--- src/rtl/lsu_mem_port_if.sv ---
// Request, response and data-memory signals between the MEM stage and lsu_mem_port.
// slave = the LSU side, master = the pipeline/memory side.
interface lsu_mem_port_if #(
  parameter int WIDTH = 32
) ();
  logic             req_valid;
  logic             req_ready;
  logic             req_write;
  logic [2:0]       req_funct3;
  logic [WIDTH-1:0] req_addr;
  logic [WIDTH-1:0] req_wdata;
  logic             resp_valid;
  logic [WIDTH-1:0] resp_rdata;
  logic             resp_misalign;
  logic [WIDTH-1:0] mem_address;
  logic [WIDTH-1:0] mem_data_write;
  logic             mem_MemWrite;
  logic             mem_MemRead;
  logic [WIDTH-1:0] mem_data_read;

  modport slave (
    input  req_valid, req_write, req_funct3, req_addr, req_wdata, mem_data_read,
    output req_ready, resp_valid, resp_rdata, resp_misalign,
           mem_address, mem_data_write, mem_MemWrite, mem_MemRead
  );

  modport master (
    output req_valid, req_write, req_funct3, req_addr, req_wdata, mem_data_read,
    input  req_ready, resp_valid, resp_rdata, resp_misalign,
           mem_address, mem_data_write, mem_MemWrite, mem_MemRead
  );
endinterface

--- src/rtl/lsu_mem_port.sv ---
// RV32I load/store unit for a single-port word memory; sub-word stores are read-modify-write.
// Optional LSU_MISALIGN_TRAP_EN: misaligned accesses respond immediately with resp_misalign = 1.
module lsu_mem_port #(
  parameter int WIDTH      = 32,
  parameter int DEPTH_LOG2 = 10
) (
  input  logic          clk,
  input  logic          reset,
  lsu_mem_port_if.slave bus
);

  typedef enum logic [2:0] {S_IDLE, S_READ, S_MERGE, S_WRITE, S_RESP} state_e;

  localparam logic [1:0] SZ_BYTE = 2'd0;
  localparam logic [1:0] SZ_HALF = 2'd1;
  localparam logic [1:0] SZ_WORD = 2'd2;

  state_e           state_q, state_d;
  logic             wr_q, wr_d;
  logic [1:0]       size_q, size_d;
  logic             uns_q, uns_d;
  logic [1:0]       lane_q, lane_d;
  logic [15:0]      wdata_q, wdata_d;
  logic [WIDTH-1:0] mem_address_q, mem_address_d;
  logic [WIDTH-1:0] mem_data_write_q, mem_data_write_d;
  logic [WIDTH-1:0] resp_rdata_q, resp_rdata_d;
  logic             resp_misalign_q, resp_misalign_d;

  logic [1:0]       req_size;
  logic             req_uns;
  logic             req_mis;
  logic             unused_addr_bits;

  assign unused_addr_bits = ^bus.req_addr[WIDTH-1:DEPTH_LOG2+2];

  function automatic logic [WIDTH-1:0] load_ext(input logic [WIDTH-1:0] w, input logic [1:0] sz,
                                                input logic [1:0] lane, input logic uns);
    logic [7:0]  b;
    logic [15:0] h;
    b = w[{lane, 3'b000} +: 8];
    h = lane[1] ? w[31:16] : w[15:0];
    case (sz)
      SZ_BYTE: load_ext = uns ? {{(WIDTH-8){1'b0}}, b}  : {{(WIDTH-8){b[7]}}, b};
      SZ_HALF: load_ext = uns ? {{(WIDTH-16){1'b0}}, h} : {{(WIDTH-16){h[15]}}, h};
      default: load_ext = w;
    endcase
  endfunction

  function automatic logic [WIDTH-1:0] store_merge(input logic [WIDTH-1:0] w, input logic [1:0] sz,
                                                   input logic [1:0] lane, input logic [15:0] d);
    store_merge = w;
    if (sz == SZ_BYTE) store_merge[{lane, 3'b000} +: 8] = d[7:0];
    else               store_merge[{lane[1], 4'b0000} +: 16] = d;
  endfunction

  // Access size: stores only look at funct3[1:0]; undefined load encodings act as LW.
  always_comb begin
    req_size = SZ_WORD;
    if (bus.req_write) begin
      case (bus.req_funct3[1:0])
        2'b00:   req_size = SZ_BYTE;
        2'b01:   req_size = SZ_HALF;
        default: req_size = SZ_WORD;
      endcase
    end else begin
      case (bus.req_funct3)
        3'b000, 3'b100: req_size = SZ_BYTE;
        3'b001, 3'b101: req_size = SZ_HALF;
        default:        req_size = SZ_WORD;
      endcase
    end
    req_uns = !bus.req_write && bus.req_funct3[2];
`ifdef LSU_MISALIGN_TRAP_EN
    req_mis = ((req_size == SZ_HALF) && bus.req_addr[0]) ||
              ((req_size == SZ_WORD) && (bus.req_addr[1:0] != 2'b00));
`else
    req_mis = 1'b0;
`endif
  end

  always_ff @(posedge clk or posedge reset) begin
    if (reset) begin
      state_q          <= S_IDLE;
      wr_q             <= 1'b0;
      size_q           <= SZ_WORD;
      uns_q            <= 1'b0;
      lane_q           <= 2'b00;
      wdata_q          <= '0;
      mem_address_q    <= '0;
      mem_data_write_q <= '0;
      resp_rdata_q     <= '0;
      resp_misalign_q  <= 1'b0;
    end else begin
      state_q          <= state_d;
      wr_q             <= wr_d;
      size_q           <= size_d;
      uns_q            <= uns_d;
      lane_q           <= lane_d;
      wdata_q          <= wdata_d;
      mem_address_q    <= mem_address_d;
      mem_data_write_q <= mem_data_write_d;
      resp_rdata_q     <= resp_rdata_d;
      resp_misalign_q  <= resp_misalign_d;
    end
  end

  // Response registers change only on entry to RESP so they hold between responses.
  always_comb begin
    state_d          = state_q;
    wr_d             = wr_q;
    size_d           = size_q;
    uns_d            = uns_q;
    lane_d           = lane_q;
    wdata_d          = wdata_q;
    mem_address_d    = mem_address_q;
    mem_data_write_d = mem_data_write_q;
    resp_rdata_d     = resp_rdata_q;
    resp_misalign_d  = resp_misalign_q;
    case (state_q)
      S_IDLE: begin
        if (bus.req_valid) begin
          wr_d          = bus.req_write;
          size_d        = req_size;
          uns_d         = req_uns;
          lane_d        = bus.req_addr[1:0];
          wdata_d       = bus.req_wdata[15:0];
          mem_address_d = {{(WIDTH-DEPTH_LOG2){1'b0}}, bus.req_addr[DEPTH_LOG2+1:2]};
          if (req_mis) begin
            resp_rdata_d    = '0;
            resp_misalign_d = 1'b1;
            state_d         = S_RESP;
          end else if (bus.req_write && (req_size == SZ_WORD)) begin
            mem_data_write_d = bus.req_wdata;
            state_d          = S_WRITE;
          end else begin
            state_d = S_READ;
          end
        end
      end
      S_READ:  state_d = S_MERGE;
      S_MERGE: begin
        if (wr_q) begin
          mem_data_write_d = store_merge(bus.mem_data_read, size_q, lane_q, wdata_q);
          state_d          = S_WRITE;
        end else begin
          resp_rdata_d    = load_ext(bus.mem_data_read, size_q, lane_q, uns_q);
          resp_misalign_d = 1'b0;
          state_d         = S_RESP;
        end
      end
      S_WRITE: begin
        resp_rdata_d    = '0;
        resp_misalign_d = 1'b0;
        state_d         = S_RESP;
      end
      S_RESP:  state_d = S_IDLE;
      default: state_d = S_IDLE;
    endcase
  end

  always_comb begin
    bus.req_ready      = (state_q == S_IDLE);
    bus.mem_MemRead    = (state_q == S_READ);
    bus.mem_MemWrite   = (state_q == S_WRITE);
    bus.resp_valid     = (state_q == S_RESP);
    bus.resp_rdata     = resp_rdata_q;
    bus.resp_misalign  = resp_misalign_q;
    bus.mem_address    = mem_address_q;
    bus.mem_data_write = mem_data_write_q;
  end

endmodule

--- src/flat_wrapper.sv ---
// flat-port wrapper written by rule: the top's interface ports become plain ports
module lsu_mem_port_flat 
#(
  parameter int WIDTH      = 32,
  parameter int DEPTH_LOG2 = 10
)
  (clk, reset, bus_req_valid, bus_req_write, bus_req_funct3, bus_req_addr, bus_req_wdata, bus_mem_data_read, bus_req_ready, bus_resp_valid, bus_resp_rdata, bus_resp_misalign, bus_mem_address, bus_mem_data_write, bus_mem_MemWrite, bus_mem_MemRead);
  lsu_mem_port_if #(.WIDTH(WIDTH)) bus_i ();
  input  logic clk;
  input  logic reset;
  input wire logic [$bits(bus_i.req_valid)-1:0] bus_req_valid;
  input wire logic [$bits(bus_i.req_write)-1:0] bus_req_write;
  input wire logic [$bits(bus_i.req_funct3)-1:0] bus_req_funct3;
  input wire logic [$bits(bus_i.req_addr)-1:0] bus_req_addr;
  input wire logic [$bits(bus_i.req_wdata)-1:0] bus_req_wdata;
  input wire logic [$bits(bus_i.mem_data_read)-1:0] bus_mem_data_read;
  output wire logic [$bits(bus_i.req_ready)-1:0] bus_req_ready;
  output wire logic [$bits(bus_i.resp_valid)-1:0] bus_resp_valid;
  output wire logic [$bits(bus_i.resp_rdata)-1:0] bus_resp_rdata;
  output wire logic [$bits(bus_i.resp_misalign)-1:0] bus_resp_misalign;
  output wire logic [$bits(bus_i.mem_address)-1:0] bus_mem_address;
  output wire logic [$bits(bus_i.mem_data_write)-1:0] bus_mem_data_write;
  output wire logic [$bits(bus_i.mem_MemWrite)-1:0] bus_mem_MemWrite;
  output wire logic [$bits(bus_i.mem_MemRead)-1:0] bus_mem_MemRead;
  assign bus_i.req_valid = bus_req_valid;
  assign bus_i.req_write = bus_req_write;
  assign bus_i.req_funct3 = bus_req_funct3;
  assign bus_i.req_addr = bus_req_addr;
  assign bus_i.req_wdata = bus_req_wdata;
  assign bus_i.mem_data_read = bus_mem_data_read;
  assign bus_req_ready = bus_i.req_ready;
  assign bus_resp_valid = bus_i.resp_valid;
  assign bus_resp_rdata = bus_i.resp_rdata;
  assign bus_resp_misalign = bus_i.resp_misalign;
  assign bus_mem_address = bus_i.mem_address;
  assign bus_mem_data_write = bus_i.mem_data_write;
  assign bus_mem_MemWrite = bus_i.mem_MemWrite;
  assign bus_mem_MemRead = bus_i.mem_MemRead;
  lsu_mem_port #(.WIDTH(WIDTH), .DEPTH_LOG2(DEPTH_LOG2)) u_core (.clk(clk), .reset(reset), .bus(bus_i));
endmodule
--- config.mk ---
export PLATFORM = asap7
export DESIGN_NAME = lsu_mem_port_flat
export DESIGN_NICKNAME = d
export VERILOG_FILES = /design/src/rtl/lsu_mem_port_if.sv /design/src/rtl/lsu_mem_port.sv /design/src/flat_wrapper.sv
export SDC_FILE = /design/constraint.sdc
export NUM_CORES = 1
export LEC_CHECK = 0
export BUFFER_PORTS_ARGS = -buffer_cell BUFx4_ASAP7_75t_R
export CORE_ASPECT_RATIO = 0.75
export CORE_MARGIN = 2
export CORE_UTILIZATION = 48
export CORNER = TC
export DETAILED_ROUTE_END_ITERATION = 16
export HOLD_SLACK_MARGIN = 12.0
export PLACE_DENSITY = 0.78
export RECOVER_POWER = 100
export SLEW_MARGIN = 20
export SYNTH_ARGS = -nofsm -noshare
export SYNTH_HDL_FRONTEND = slang
export SYNTH_SLANG_ARGS = --single-unit
export TNS_END_PERCENT = 5
--- constraint.sdc ---
# times in ps, capacitances in fF
create_clock -name clk -period 370 [get_ports clk]
set_input_delay 18.5 -clock clk [delete_from_list [all_inputs] [get_ports clk]]
set_output_delay 18.5 -clock clk [all_outputs]
set_load 0.5 [all_outputs]
--- asap7_excerpts/config.mk ---
# From asap7/config.mk (excerpt)
# A value set with ?= is a default, which the design's own settings replace.
export DONT_USE_CELLS          = *x1p*_ASAP7* *xp*_ASAP7*
export DONT_USE_CELLS          += SDF* ICG*
export PLACE_DENSITY ?= 0.60
export MIN_ROUTING_LAYER       ?= M2
export MIN_CLK_ROUTING_LAYER   ?= M4
export MAX_ROUTING_LAYER       ?= M7
--- asap7_excerpts/tech.lef ---
# From asap7/lef/asap7_tech_1x_201209.lef (excerpt)
LAYER M1
  TYPE ROUTING ;
  DIRECTION VERTICAL ;
  PITCH 0.036 ;
  WIDTH 0.018 ;
END M1
LAYER M2
  TYPE ROUTING ;
  DIRECTION HORIZONTAL ;
  WIDTH 0.018 ;
  PITCH 0.045 0.036 ;
END M2
LAYER M3
  TYPE ROUTING ;
  DIRECTION VERTICAL ;
  PITCH 0.036 ;
  WIDTH 0.018 ;
END M3
LAYER M4
  TYPE ROUTING ;
  DIRECTION HORIZONTAL ;
  PITCH 0.048 ;
  WIDTH 0.024 ;
END M4
LAYER M5
  TYPE ROUTING ;
  DIRECTION VERTICAL ;
  PITCH 0.048 ;
  WIDTH 0.024 ;
END M5
LAYER M6
  TYPE ROUTING ;
  DIRECTION HORIZONTAL ;
  PITCH 0.064 ;
  WIDTH 0.032 ;
END M6
LAYER M7
  TYPE ROUTING ;
  DIRECTION VERTICAL ;
  PITCH 0.064 ;
  WIDTH 0.032 ;
  TYPE ROUTING ;
  DIRECTION VERTICAL ;
END M7
# From asap7/lef/asap7sc7p5t_28_R_1x_220121a.lef (excerpt)
SITE asap7sc7p5t
  CLASS CORE ;
  SIZE 0.054 BY 0.270 ;
END asap7sc7p5t
--- asap7_excerpts/setRC.tcl ---
# From asap7/setRC.tcl (excerpt)
# Resistance in kohm and capacitance in fF, per um of wire. Final timing uses extracted values instead.
set_layer_rc -layer M2 -resistance 4.62311E-02 -capacitance 1.84542E-01
set_layer_rc -layer M3 -resistance 3.63251E-02 -capacitance 1.53955E-01
set_layer_rc -layer M4 -resistance 2.03083E-02 -capacitance 1.89434E-01
set_layer_rc -layer M5 -resistance 1.93005E-02 -capacitance 1.71593E-01
set_layer_rc -layer M6 -resistance 1.18619E-02 -capacitance 1.76146E-01
set_layer_rc -layer M7 -resistance 1.25311E-02 -capacitance 1.47030E-01
set_wire_rc -signal -resistance 3.23151E-02 -capacitance 1.73323E-01
set_wire_rc -clock -resistance 5.13971E-02 -capacitance 1.44549E-01
--- asap7_excerpts/cells.lib ---
/* Parts of the Liberty data used for synthesis and timing (excerpt, values as in the source).
   Cells: for some kinds of gate, the type with the most total area after synthesis of run 1. Some
   cells of the worst setup path after layout of run 1 are included. Delay tables are given for some
   arcs of that path, cut to the rows and columns near its slews and loads. Of an arc's conditions,
   only those that set its delay on the path are kept. Further tables are examples, with their first
   few index points only. All files have the units and conditions of the first. Other cells,
   attributes and tables are omitted. */
/* asap7/lib/NLDM/asap7sc7p5t_AO_RVT_TT_nldm_211120.lib.gz */
library (asap7sc7p5t_AO_RVT_TT_nldm_211120) {
  delay_model : table_lookup;
  capacitive_load_unit (1,ff);
  leakage_power_unit : "1pW";
  time_unit : "1ps";
  voltage_unit : "1V";
  nom_temperature : 25;
  nom_voltage : 0.7;
  operating_conditions (PVT_0P7V_25C) {
    process : 1;
    temperature : 25;
    voltage : 0.7;
  }
  lu_table_template (delay_template_7x7_x1) {
    variable_1 : input_net_transition;
    variable_2 : total_output_net_capacitance;
  }
  power_lut_template (power_template_7x7_x1) {
    variable_1 : input_transition_time;
    variable_2 : total_output_net_capacitance;
  }
  cell (AO21x1_ASAP7_75t_R) {
    area : 0.08748;
    leakage_power () {
      value : 121.333;
    }
    pin (Y) {
      direction : output;
      function : "(A1 * A2) + (B)";
      max_capacitance : 46.08;
      timing () {
        related_pin : "A1";
        timing_sense : positive_unate;
        timing_type : combinational;
        cell_rise (delay_template_7x7_x1) {
          index_1 ("40, 80");
          index_2 ("1.44, 2.88, 5.76");
          values ( \
            "26.5691, 32.6803, 44.2963", \
            "31.1322, 37.3384, 48.9916" \
          );
        }
      }
      internal_power () {
        related_pin : "B";
        when : "(!A1 * !A2)";
        rise_power (power_template_7x7_x1) {
          index_1 ("5, 10");
          index_2 ("0.72, 1.44, 2.88");
          values ( \
            "0.101072, 0.105126, 0.108445", \
            "0.096912, 0.100737, 0.104178" \
          );
        }
      }
    }
    pin (A1) {
      direction : input;
      capacitance : 0.556025;
    }
    pin (A2) {
      direction : input;
      capacitance : 0.57002;
    }
    pin (B) {
      direction : input;
      capacitance : 0.570737;
    }
  }
  cell (AO221x1_ASAP7_75t_R) {
    area : 0.1458;
    pin (Y) {
      direction : output;
      function : "(A1 * A2) + (B1 * B2) + (C)";
      max_capacitance : 46.08;
      timing () {
        related_pin : "C";
        timing_sense : positive_unate;
        timing_type : combinational;
        when : "(A1 * !A2 * !B1 * !B2)";
        cell_rise (delay_template_7x7_x1) {
          index_1 ("80, 160, 320");
          index_2 ("0.72, 1.44, 2.88");
          values ( \
            "36.2168, 39.6353, 45.7017", \
            "46.5905, 50.2392, 56.4637", \
            "60.1638, 64.3535, 70.9533" \
          );
        }
      }
    }
    pin (A1) {
      direction : input;
      capacitance : 0.47191;
    }
    pin (A2) {
      direction : input;
      capacitance : 0.437606;
    }
    pin (B1) {
      direction : input;
      capacitance : 0.517836;
    }
    pin (B2) {
      direction : input;
      capacitance : 0.484954;
    }
    pin (C) {
      direction : input;
      capacitance : 0.481658;
    }
  }
}
/* asap7/lib/NLDM/asap7sc7p5t_INVBUF_RVT_TT_nldm_220122.lib.gz */
library (asap7sc7p5t_INVBUF_RVT_TT_nldm_211120) {
  lu_table_template (delay_template_7x7_x1) {
    variable_1 : input_net_transition;
    variable_2 : total_output_net_capacitance;
  }
  cell (INVx1_ASAP7_75t_R) {
    area : 0.04374;
    leakage_power () {
      value : 51.1588;
    }
    pin (Y) {
      direction : output;
      function : "!A";
      max_capacitance : 46.08;
      timing () {
        related_pin : "A";
        timing_sense : negative_unate;
        timing_type : combinational;
        cell_rise (delay_template_7x7_x1) {
          index_1 ("40, 80, 160");
          index_2 ("1.44, 2.88, 5.76");
          values ( \
            "20.6986, 28.2361, 39.9619", \
            "28.1233, 38.7407, 54.3196", \
            "38.3047, 53.061, 74.7708" \
          );
        }
      }
    }
    pin (A) {
      direction : input;
      capacitance : 0.619928;
    }
  }
}
/* asap7/lib/NLDM/asap7sc7p5t_SEQ_RVT_TT_nldm_220123.lib */
library (asap7sc7p5t_SEQ_RVT_TT_nldm_220123) {
  lu_table_template (delay_template_7x7) {
    variable_1 : input_net_transition;
    variable_2 : total_output_net_capacitance;
  }
  power_lut_template (passive_power_template_7x1) {
    variable_1 : input_transition_time;
  }
  cell (DFFASRHQNx1_ASAP7_75t_R) {
    area : 0.37908;
    leakage_power () {
      value : 288.555;
    }
    pin (QN) {
      direction : output;
      function : "IQN";
      max_capacitance : 46.08;
      timing () {
        related_pin : "CLK";
        timing_sense : non_unate;
        timing_type : rising_edge;
        cell_fall (delay_template_7x7) {
          index_1 ("20, 40");
          index_2 ("2.88, 5.76, 11.52, 23.04");
          values ( \
            "72.3062, 85.7377, 107.359, 146.133", \
            "77.9739, 91.4094, 113.046, 151.79" \
          );
        }
      }
    }
    pin (CLK) {
      direction : input;
      capacitance : 0.462899;
      internal_power () {
        when : "(!D * !RESETN * !SETN * !QN)";
        rise_power (passive_power_template_7x1) {
          index_1 ("5, 10");
          values ( \
            "0.267014, 0.264108" \
          );
        }
      }
    }
    pin (D) {
      direction : input;
      capacitance : 0.561679;
    }
    pin (RESETN) {
      direction : input;
      capacitance : 0.73979;
    }
    pin (SETN) {
      direction : input;
      capacitance : 1.07945;
    }
    ff (IQN,IQNN) {
      clear : "!SETN";
      clocked_on : "CLK";
      next_state : "!D";
      preset : "!RESETN";
    }
  }
}
/* asap7/lib/NLDM/asap7sc7p5t_SIMPLE_RVT_TT_nldm_211120.lib.gz */
library (asap7sc7p5t_SIMPLE_RVT_TT_nldm_211120) {
  lu_table_template (delay_template_7x7_x1) {
    variable_1 : input_net_transition;
    variable_2 : total_output_net_capacitance;
  }
  cell (AND4x1_ASAP7_75t_R) {
    area : 0.10206;
    pin (Y) {
      direction : output;
      function : "(A * B * C * D)";
      max_capacitance : 46.08;
      timing () {
        related_pin : "D";
        timing_sense : positive_unate;
        timing_type : combinational;
        cell_rise (delay_template_7x7_x1) {
          index_1 ("10, 20");
          index_2 ("2.88, 5.76, 11.52, 23.04");
          values ( \
            "41.6379, 53.9234, 77.0467, 122.586", \
            "43.1849, 55.4628, 78.6047, 124.145" \
          );
        }
      }
    }
    pin (A) {
      direction : input;
      capacitance : 0.59462;
    }
    pin (B) {
      direction : input;
      capacitance : 0.552521;
    }
    pin (C) {
      direction : input;
      capacitance : 0.549304;
    }
    pin (D) {
      direction : input;
      capacitance : 0.567779;
    }
  }
}
=== The excerpt's cells in the synthesized netlist of run 1 ===
{| class="wikitable"
|+ Cells by type
! library cell !! number !! area of all instances (µm²)
|-
| DFFASRHQNx1 || 99 || 37.529
|-
| AO21x1 || 71 || 6.211
|-
| INVx1 || 110 || 4.811
|-
| AO221x1 || 24 || 3.499
|-
| AND4x1 || 2 || 0.204
|-
| types not in the excerpt (25) || 338 || 34.948
|-
| total || 644 || 87.203
|}

=== Cell delays on the worst setup path of the routed design of run 1 ===
With extracted wires. A load is pins plus wire; the timer also models wire resistance, so a delay can differ from the table's value at that load.

* Path type: flip-flop to flip-flop
* Launch clock arrival: 65.6 ps

{| class="wikitable"
|+ Arcs
! library cell !! arc !! transitions !! wire delay to the input (ps) !! slew at the input (ps) !! load (fF) !! arc delay (ps) !! output arrival (ps)
|-
| DFFASRHQNx1 || CLK to QN || rise to fall || 0.0 || 27.5 || 7.76 || 94.8 || 160.4
|-
| INVx1 || A to Y || fall to rise || 0.9 || 72.5 || 5.58 || 50.4 || 211.7
|-
| AO21x1 || A1 to Y || rise to rise || 0.4 || 64.0 || 2.05 || 31.9 || 244.0
|-
| AO32x1 || B1 to Y || rise to rise || 0.2 || 23.5 || 0.73 || 28.5 || 272.7
|-
| AND4x1 || D to Y || rise to rise || 0.1 || 13.8 || 10.41 || 72.0 || 344.7
|-
| AO221x1 || C to Y || rise to rise || 2.2 || 103.5 || 0.98 || 40.5 || 387.4
|}

* Arrival time: 387.5 ps
* Required time: 418.1 ps
* Path slack: 30.6 ps

==> results.cfg, run 1 <==
[global_routing]
grt_pass1_wl_mm = 3.886
grt_max_degree = 40
grt_pass1_vias = 6987
grt_usage_pct = 9.876
gr-total-overflow = 0

[cells_and_area]
drive_gt1_share_pct = 46.20
area_delta_synth_final_pct = 38.96
num-fill-cells = 919
diodes = 0
instances_no_fill = 1136
final_nets = 1150

[synthesis]
synth.largest_area_cell = DFFASRHQNx1
ys_types = 30
async_flop_share_pct = 100.0
ys_warn_count = 1
ys_ff_latch = 99
ys_seq_area_share_pct = 43.04
synth_area_um2 = 87.20
yosys-top-cells-count = 110 x INVx1, 99 x DFFASRHQNx1, 71 x AO21x1, 61 x BUFx2, 40 x OA21x2
ys.flop_type = DFFASRHQNx1
synth.avg_cell_area_um2 = 0.1354
synth.area.top_cells = DFFASRHQNx1 43%, AO21x1 7.1%, INVx1 5.5%, BUFx2 5.1%, OA21x2 4.7%
synth_top_area_share_pct = 43.04
yosysMostFrequentCell = INVx1
synth_cells = 644

[setup_path]
r2r_setup_slack_ps = 31
crit_fanout = 16
path_class = reg -> reg
cp_slowest_cell = DFFASRHQNx1
r2r-end = u_core.bus.resp_rdata[26]
cp-startpoint = u_core.lane_q[1]
worstPathRequired_ps = 418
critPathTopFamily = compound AO/OA/AOI/OAI gates
critical-path-max-stage-delay_ps = 95
reg2reg_depth = 5
cp_cell_sequence = INVx1 -> AO21x1 -> AO32x1 -> AND4x1 -> AO221x1
critPathCaptureType = flop
arrival_ps = 388
cp_num_buf_inv = 1
r2r-start = u_core.lane_q[1]
endpoint = u_core.bus.resp_rdata[26]
worst-path-stages = 5
crit_path_start_kind = flop

[power_and_ir_drop]
vdd_ir_drop_max_mv = 7.100
cellPowerDensity_nw_per_um2 = 17520
p_leak_nw = 89.23

[floorplan]
fp.dieH_um = 15.67
die_w_um = 19.56
num_rows = 42
core_um2 = 175.7
ios = 204
dieArea_um2 = 306.6
start_util_pct = 49.62

[clock_network]
cts_tree = done
cts_buffer_depth = 2
cts_root_buffer = BUFx4
ctsResizeCount = 0
htree_levels = 3
cts_sinks = 99
clk_pin_slew_ps = 29
clock_latency_ps = 66
numCtsBuffers = 9

[detailed_routing]
drtAntennaViolNets = 0
via_per_inst = 6.890
num_vias = 7827
wl_per_cell_um = 2.290
firstDrtPassIters = 4
drc_errors = 0
dr.first_iter.drc_count = 255
routed_wl_mm = 2.601

[sta]
fmax_ghz = 2.946
fin_worst_skew_ps = 4.142
tightest_slew_ps = 181.1
drv_slew = 0
slew_headroom_pct = 43.42
setup_tns_ps = 0
layout_worst_path_cycle_share_pct = 91.74
rsz0062_at_grt = no
post-route-min-period_ps = 339.4
setup_viol = 0
hold_viol = 0

[placed_design]
port_buffers = 160
place_inst = 953
place_congestion = 0.5877
dp_hpwl_mm = 1.854

[status]
outcome = finished clean

[run]
drv_cap = 0

[min_path]
min_path_type = in -> reg
holdPathStages = 5
metrics by stage:
step                instance area [um2]  worst slack (ps)  utilization, %  hold WS (ps)  total power, mW
CTS                               120.4             35.52           68.50         12.06            2.117
global route                      121.2             19.87           68.95         12.18            2.201
detailed placement                107.2             55.28           60.98         51.15            1.843
global placement                  107.2             57.06           60.98         50.53            1.833
finish                            121.2             30.57           68.95         13.91            2.122
floorplan                         92.47             95.85               -         26.61            1.547
worst min-delay path by stage:
stage                                  from                       endpoint  slack (ps)
after detailed placement              reset  u_core.bus.mem_data_write[20]          51
final                     bus_req_wdata[22]  u_core.bus.mem_data_write[22]          14
after global routing      bus_req_wdata[30]  u_core.bus.mem_data_write[30]          12
after global placement                reset  u_core.bus.mem_data_write[20]          51
after floorplan            bus_req_wdata[1]   u_core.bus.mem_data_write[1]          27
after CTS                 bus_req_wdata[16]  u_core.bus.mem_data_write[16]          12
layer usage:
| metal | GRT usage, % | up-vias | part of all wire (%) | wire [um] |
|---|---|---|---|---|
| M1 | - | 2881 | - | - |
| M2 | 22.38 | 4119 | 34 | 895 |
| M3 | 18.90 | 706 | 46 | 1198 |
| M4 | 4.283 | 119 | 14 | 376 |
| M5 | 2.853 | 2 | 5.0 | 130 |
| M6 | 0 | 0 | 0 | 0 |
| M7 | 0 | - | 0 | 0 |
kinds of logic (layout without fill, tap and decap cells):
kind of cell           Yosys count  after routing  share of synthesized area, %
AOI/OAI and AO/OA              245            245                         32.95
other                            2            122                        0.1003
buffers and inverters          183            471                         12.16
and+or+nand+nor                115            115                         11.75
DFF                             99             99                         43.04
where the power goes:
group          internal (mW)  total (mW)  switching, mW
combinational          0.692        1.28          0.586
clock                  0.100       0.206          0.106
sequential             0.526       0.638          0.112
flip-flops by register name, indices dropped and copies added, names as in the netlist:
| signal | flops |
|---|---|
| u_core.state_q | 3 |
| u_core.wr_q | 1 |
| u_core.lane_q | 2 |
| u_core.bus.resp_rdata | 32 |
| u_core.uns_q | 1 |
| u_core.size_q | 2 |
| u_core.bus.mem_data_write | 32 |
| u_core.bus.mem_address | 10 |
| u_core.wdata_q | 16 |
cell usage in the layout (no fill, tap or decap), drive strengths merged, types with 12 or more instances in the layout:
| master | synthesis | layout |
|---|---|---|
| BUF | 73 | 360 |
| NAND2 | 33 | 33 |
| AND2 | 14 | 14 |
| TIEHI | 1 | 99 |
| AO221 | 24 | 24 |
| OA21 | 40 | 40 |
| OAI22 | 12 | 12 |
| INV | 110 | 111 |
| OA22 | 16 | 16 |
| TIELO | 1 | 23 |
| OA211 | 23 | 23 |
| AO21 | 71 | 71 |
| AND3 | 27 | 27 |
| OAI21 | 29 | 29 |
| DFFASRHQN | 99 | 99 |
| OR2 | 23 | 23 |
| AO32 | 12 | 12 |
timing repair:
item,in CTS,in global routing
setup buffers,0,0
hold endpoints to repair,120,14
hold buffers,153,14
worst register-to-register path: cells and delay by family (launching register included):
family | cells | stage delay (ps)
compound gates | 3 | 104
flops | 1 | 95
simple gates | 1 | 72
buf+inv | 1 | 51
cell type report:
type / count / area, um2 / area share [%]
inverters: 110 / 4.811 / 3.971
tie cells: 122 / 5.336 / 4.404
multi-input cells: 360 / 38.97 / 32.16
clock inverters: 1 / 0.1166 / 0.09626
flip-flops and latches: 99 / 37.53 / 30.97
repair buffers: 345 / 30.01 / 24.76
clock buffers: 15 / 1.954 / 1.612
well taps: 84 / 2.449 / 2.021
Note: power is estimated with default switching activity, not from simulation.
==> run 2, diff against run 1 <==
--- a/config.mk
+++ b/config.mk
@@ -8,11 +8,12 @@
 export BUFFER_PORTS_ARGS = -buffer_cell BUFx4_ASAP7_75t_R
 export CORE_ASPECT_RATIO = 0.75
 export CORE_MARGIN = 2
-export CORE_UTILIZATION = 48
+export CORE_UTILIZATION = 49
 export CORNER = TC
+export CTS_BUF_LIST = BUFx2_ASAP7_75t_R BUFx4_ASAP7_75t_R BUFx8_ASAP7_75t_R
 export DETAILED_ROUTE_END_ITERATION = 16
 export HOLD_SLACK_MARGIN = 12.0
-export PLACE_DENSITY = 0.78
+export PLACE_DENSITY = 0.91
 export RECOVER_POWER = 100
 export SLEW_MARGIN = 20
 export SYNTH_ARGS = -nofsm -noshare
==> run 2 against run 1 <==
Flip-flop and latch count did not move; clock skew rose by 0.78 ps; setup slack got worse by 14 ps; sequential share of layout area fell by 0.082 points; sequential power rose by 1%; design area rose by 0.26%.
==> results.cfg, run 2 (synthesis results as in run 1) <==
[cells_and_area]
drive_gt1_share_pct = 46.60
fin_util_pct = 69.86
mostFrequentLayoutCells = 182 x BUFx2, 169 x BUFx4, 110 x INVx1, 99 x DFFASRHQNx1, 99 x TIEHIx1
final_common_cell = BUFx2
design_area_um2 = 121.5
area_delta_synth_final_pct = 39.32
diodes = 0
final_nets = 1158

[clock_network]
clock_latency_ps = 68
cts_sinks = 99
cts_buffer_depth = 2
postCtsSetupRepairBufs = 0
numCtsBuffers = 9
cts_root_buffer = BUFx4
htree_levels = 3
cts_tree = done
clk_pin_slew_ps = 29

[setup_path]
path_class = reg -> reg
critPathTopFamily = flip-flops
r2r-end = u_core.bus.resp_rdata[27]
cp_slowest_cell = DFFASRHQNx1
r2r-start = u_core.lane_q[1]
cp_cell_sequence = INVx1 -> AO21x1 -> AO32x1 -> AND4x1 -> AO221x1
crit_path_start_kind = flop
crit_fanout = 16
worstPathRequired_ps = 420
critPathCaptureType = flop
critical-path-max-stage-delay_ps = 109
reg2reg_depth = 5
r2r_setup_slack_ps = 16
arrival_ps = 403
cp_num_buf_inv = 1

[placed_design]
place_congestion = 0.5962
port_buffers = 160
dp_hpwl_mm = 1.905
post_dp_cell_area_um2 = 107.2
pre_cts_ws_ps = 48.22

[min_path]
holdPathStages = 5
worstHoldStart = bus_mem_data_read[3]
min_path_type = in -> reg
worstHoldEndpoint = u_core.bus.resp_rdata[3]

[sta]
hold_viol = 0
setup_tns_ps = 0
drv_slew = 0
setup_viol = 0
tightest_slew_ps = 295.4
rsz0062_at_grt = no
post-route-min-period_ps = 353.7
finalWorstSetupSlack_ps = 16.26
layout_worst_path_cycle_share_pct = 95.61
fmax_ghz = 2.827
fin_worst_skew_ps = 4.921
slew_headroom_pct = 7.689

[floorplan]
start_util_pct = 50.14
ios = 204
fp.dieH_um = 15.55
dieArea_um2 = 301.8
num_rows = 42
die_w_um = 19.40
core_um2 = 173.9

[status]
outcome = finished clean

[detailed_routing]
num_vias = 8070
firstDrtPassIters = 4
wl_m2_um = 811
wl_m3_mm = 1.280
dr.first_iter.drc_count = 224
drtAntennaViolNets = 0
drc_errors = 0
wl_m4_um = 477
wl_per_cell_um = 2.345
via_per_inst = 7.054
routed_wl_mm = 2.683

[run]
drv_cap = 0

[global_routing]
grt_max_degree = 40
grt_pass1_wl_mm = 4.028
grt_pass1_vias = 7349
grt_usage_pct = 10.38
gr-total-overflow = 0

[power_and_ir_drop]
cellPowerDensity_nw_per_um2 = 17450
finalPower_mw = 2.120
vdd_ir_drop_max_mv = 7.529
p_leak_nw = 89.36
[run 2: report_power, final]
part	internal, mW	switching, mW	total [mW]
combinational	0.699	0.588	1.29
sequential	0.526	0.120	0.646
clock	0.0775	0.110	0.188
[run 2: worst max path at each step]
| stage | slack (ps) | start | depth (start not counted) | end |
|---|---|---|---|---|
| 5_1_grt | 10 | u_core.lane_q[1] | 5 | u_core.bus.resp_rdata[27] |
| 3_3_place_gp | 50 | u_core.lane_q[1] | 5 | u_core.bus.resp_rdata[12] |
| 6_report | 16 | u_core.lane_q[1] | 5 | u_core.bus.resp_rdata[27] |
| 4_1_cts | 33 | u_core.lane_q[1] | 6 | u_core.bus.mem_data_write[4] |
| 2_1_floorplan | 96 | u_core.lane_q[1] | 7 | u_core.bus.resp_rdata[21] |
| 3_5_place_dp | 48 | u_core.lane_q[1] | 5 | u_core.bus.resp_rdata[9] |
[run 2: layout make-up]
cell class	instances	area (um2)
inverters	110	4.811
clock inverters	4	0.3937
well taps	84	2.449
multi-input cells	360	38.97
tie cells	122	5.336
flip-flops and latches	99	37.53
repair buffers	353	30.56
clock buffers	12	1.443
fillers	825	52.42
[run 2: worst reg2reg max path: stages (launching register included)]
cell,delay (ps)
DFFASRHQNx1,109
INVx1,49
AO21x1,31
AO32x1,28
AND4x1,74
AO221x1,44
[run 2: repair_timing]
action / in CTS / in global routing
hold buffers: 164 / 11
endpoints found under the hold margin: 128 / 11
gates resized for setup: 0 / 0
[run 2: per-stage QoR]
| step | std cells | hold WS (ps) |
|---|---|---|
| global placement | 953 | 52.41 |
| finish | 1144 | 14.62 |
| floorplan | 764 | 26.61 |
| CTS | 1133 | 12.23 |
| global route | 1144 | 12.05 |
| detailed placement | 953 | 53.38 |
[run 2: per-layer routing]
metal / global-route usage, % / vias up / share of wire [%]
M1: - / 2897 / -
M2: 22.04 / 4219 / 30
M3: 20.68 / 834 / 48
M4: 5.218 / 120 / 18
M5: 2.803 / 0 / 4.2
M6: 0 / 0 / 0
M7: 0 / - / 0
==> run 3, diff against run 2 <==
--- a/config.mk
+++ b/config.mk
@@ -10,12 +10,12 @@
 export CORE_MARGIN = 2
 export CORE_UTILIZATION = 49
 export CORNER = TC
-export CTS_BUF_LIST = BUFx2_ASAP7_75t_R BUFx4_ASAP7_75t_R BUFx8_ASAP7_75t_R
+export CTS_BUF_LIST = BUFx8_ASAP7_75t_R
 export DETAILED_ROUTE_END_ITERATION = 16
 export HOLD_SLACK_MARGIN = 12.0
 export PLACE_DENSITY = 0.91
 export RECOVER_POWER = 100
-export SLEW_MARGIN = 20
+export SKIP_LAST_GASP = 1
 export SYNTH_ARGS = -nofsm -noshare
 export SYNTH_HDL_FRONTEND = slang
 export SYNTH_SLANG_ARGS = --single-unit
==> run 3 against run 2 <==
Via count down 5.3%; design area down 3.9%; largest cell class unchanged; power down 1.3%; maximum frequency up 4.3%; combinational power down 5%; highest routed layer unchanged; register-to-register slack better by 14 ps; global-route usage down 0.41 points; setup slack better by 14 ps.
==> results.cfg, run 3 (synthesis results as in run 1) <==
[floorplan]
fp.dieH_um = 15.55
num_rows = 42
dieArea_um2 = 301.8
die_w_um = 19.40
ios = 204
core_um2 = 173.9
start_util_pct = 50.14

[min_path]
holdPathStages = 3
min_path_type = in -> reg

[setup_path]
worst-path-stages = 6
cp_slowest_cell = DFFASRHQNx1
critical-path-max-stage-delay_ps = 108
critPathTopFamily = flip-flops
critPathCaptureType = flop
reg2reg_depth = 6
cp_cell_sequence = INVx1 -> BUFx2 -> AND2x2 -> AO21x1 -> AO222x2 -> AO32x1
worstPathRequired_ps = 420
crit_path_start_kind = flop
arrival_ps = 389
crit_fanout = 16
r2r_setup_slack_ps = 31
path_class = reg -> reg
cp_num_buf_inv = 2

[cells_and_area]
diodes = 0
num-fill-cells = 867
multi_input_area_um2 = 38.99
drive_gt1_share_pct = 42.64
final_common_cell = BUFx4
seqCellArea_um2 = 37.53
mostFrequentLayoutCells = 160 x BUFx4, 110 x INVx1, 107 x BUFx2, 99 x DFFASRHQNx1, 99 x TIEHIx1
area_delta_synth_final_pct = 33.82
final_nets = 1083

[detailed_routing]
drtAntennaViolNets = 0
routed_wl_mm = 2.548
num_vias = 7640
firstDrtPassIters = 4
via_per_inst = 7.147
wl_per_cell_um = 2.384
drc_errors = 0
dr.first_iter.drc_count = 213

[placed_design]
place_congestion = 0.5962
dp_hpwl_mm = 1.905
port_buffers = 160

[power_and_ir_drop]
vdd_ir_drop_max_mv = 7.576
cellPowerDensity_nw_per_um2 = 17930
p_leak_nw = 85.21

[clock_network]
clk_pin_slew_ps = 20
cts_root_buffer = BUFx8
clock_latency_ps = 57
cts_tree = done
cts_sinks = 99
ctsResizeCount = 0
numCtsBuffers = 9
cts_buffer_depth = 2
htree_levels = 3

[global_routing]
grt_pass1_wl_mm = 3.852
grt_max_degree = 40
grt_usage_pct = 9.972
gr-total-overflow = 0
grt_pass1_vias = 6882

[sta]
drv_slew = 0
hold_viol = 0
fmax_ghz = 2.947
fin_hold_ws_ps = 13.72
layout_worst_path_cycle_share_pct = 91.70
slew_headroom_pct = 3.355
rsz0062_at_grt = no
setup_viol = 0
post-route-min-period_ps = 339.3
tightest_slew_ps = 309.3
fin_worst_skew_ps = 4.048
setup_tns_ps = 0

[run]
drv_cap = 0

[status]
outcome = finished clean
## run 3: cell types whose count changed in the layout (fill, tap and decap cells not counted)
| cell | before | now |
|---|---|---|
| BUFx2 | 182 | 107 |
| BUFx4 | 169 | 160 |
| BUFx8 | 3 | 12 |
| AND4x1 | 3 | 2 |
| AND4x2 | 0 | 1 |
## run 3: worst paths after layout
kind	end	start
max	u_core.bus.resp_rdata[11]	u_core.lane_q[1]
min	u_core.bus.resp_rdata[25]	bus_mem_data_read[25]
max reg2reg	u_core.bus.resp_rdata[11]	u_core.lane_q[1]
min reg2reg	u_core.bus.resp_rdata[3]	u_core.bus.resp_rdata[3]
max in group asynchronous	u_core.bus.resp_rdata[11]	reset
min in group asynchronous	u_core.bus.mem_data_write[22]	reset
## run 3: area by class of cell
cell class / count / area share (%)
Inverter: 110 / 4.123
Multi-Input combinational cell: 360 / 33.41
Sequential cell: 99 / 32.16
Tap cell: 84 / 2.099
Tie cell: 122 / 4.573
Clock buffer: 12 / 1.799
Timing Repair Buffer: 278 / 21.50
Clock inverter: 4 / 0.3373
## run 3: layer usage
metal  global-route usage [%]  up-vias  wire length, um  share of wire [%]
M4                      5.016      111              415                 16
M7                          0        -                0                  0
M6                          0        0                0                  0
M3                      19.14      737             1188                 47
M1                          -     2747                -                  -
M5                      2.790        0              111                4.4
M2                      21.93     4045              833                 33
## run 3: worst min-delay path: cells and delay by family
family          cells  cell delay, ps
buf+inv             2              42
compound gates      1              25
## run 3: through the flow
step                      cell area, um2  utilization [%]  total power, mW  setup slack [ps]  cells
after floorplan                    92.47                -            1.547             95.85    764
after global routing               116.7            67.10            2.169             22.92   1069
after CTS                          116.9            67.20            2.090             43.57   1068
final                              116.7            67.10            2.093             30.71   1069
after global placement             107.2            61.62            1.825             50.11    953
after detailed placement           107.2            61.62            1.842             48.22    953
## run 3: where the power goes
group          internal (mW)  leakage, nW  switching (mW)  total, mW
combinational          0.650         64.5           0.566       1.22
clock                  0.116         3.35           0.113      0.230
sequential             0.528         17.4           0.119      0.647
total                   1.29         85.2           0.798       2.09
## run 3: timing repair
item | in CTS | in global routing
hold buffers | 99 | 1
endpoints found under the hold margin | 109 | 1
setup buffers | 0 | 0
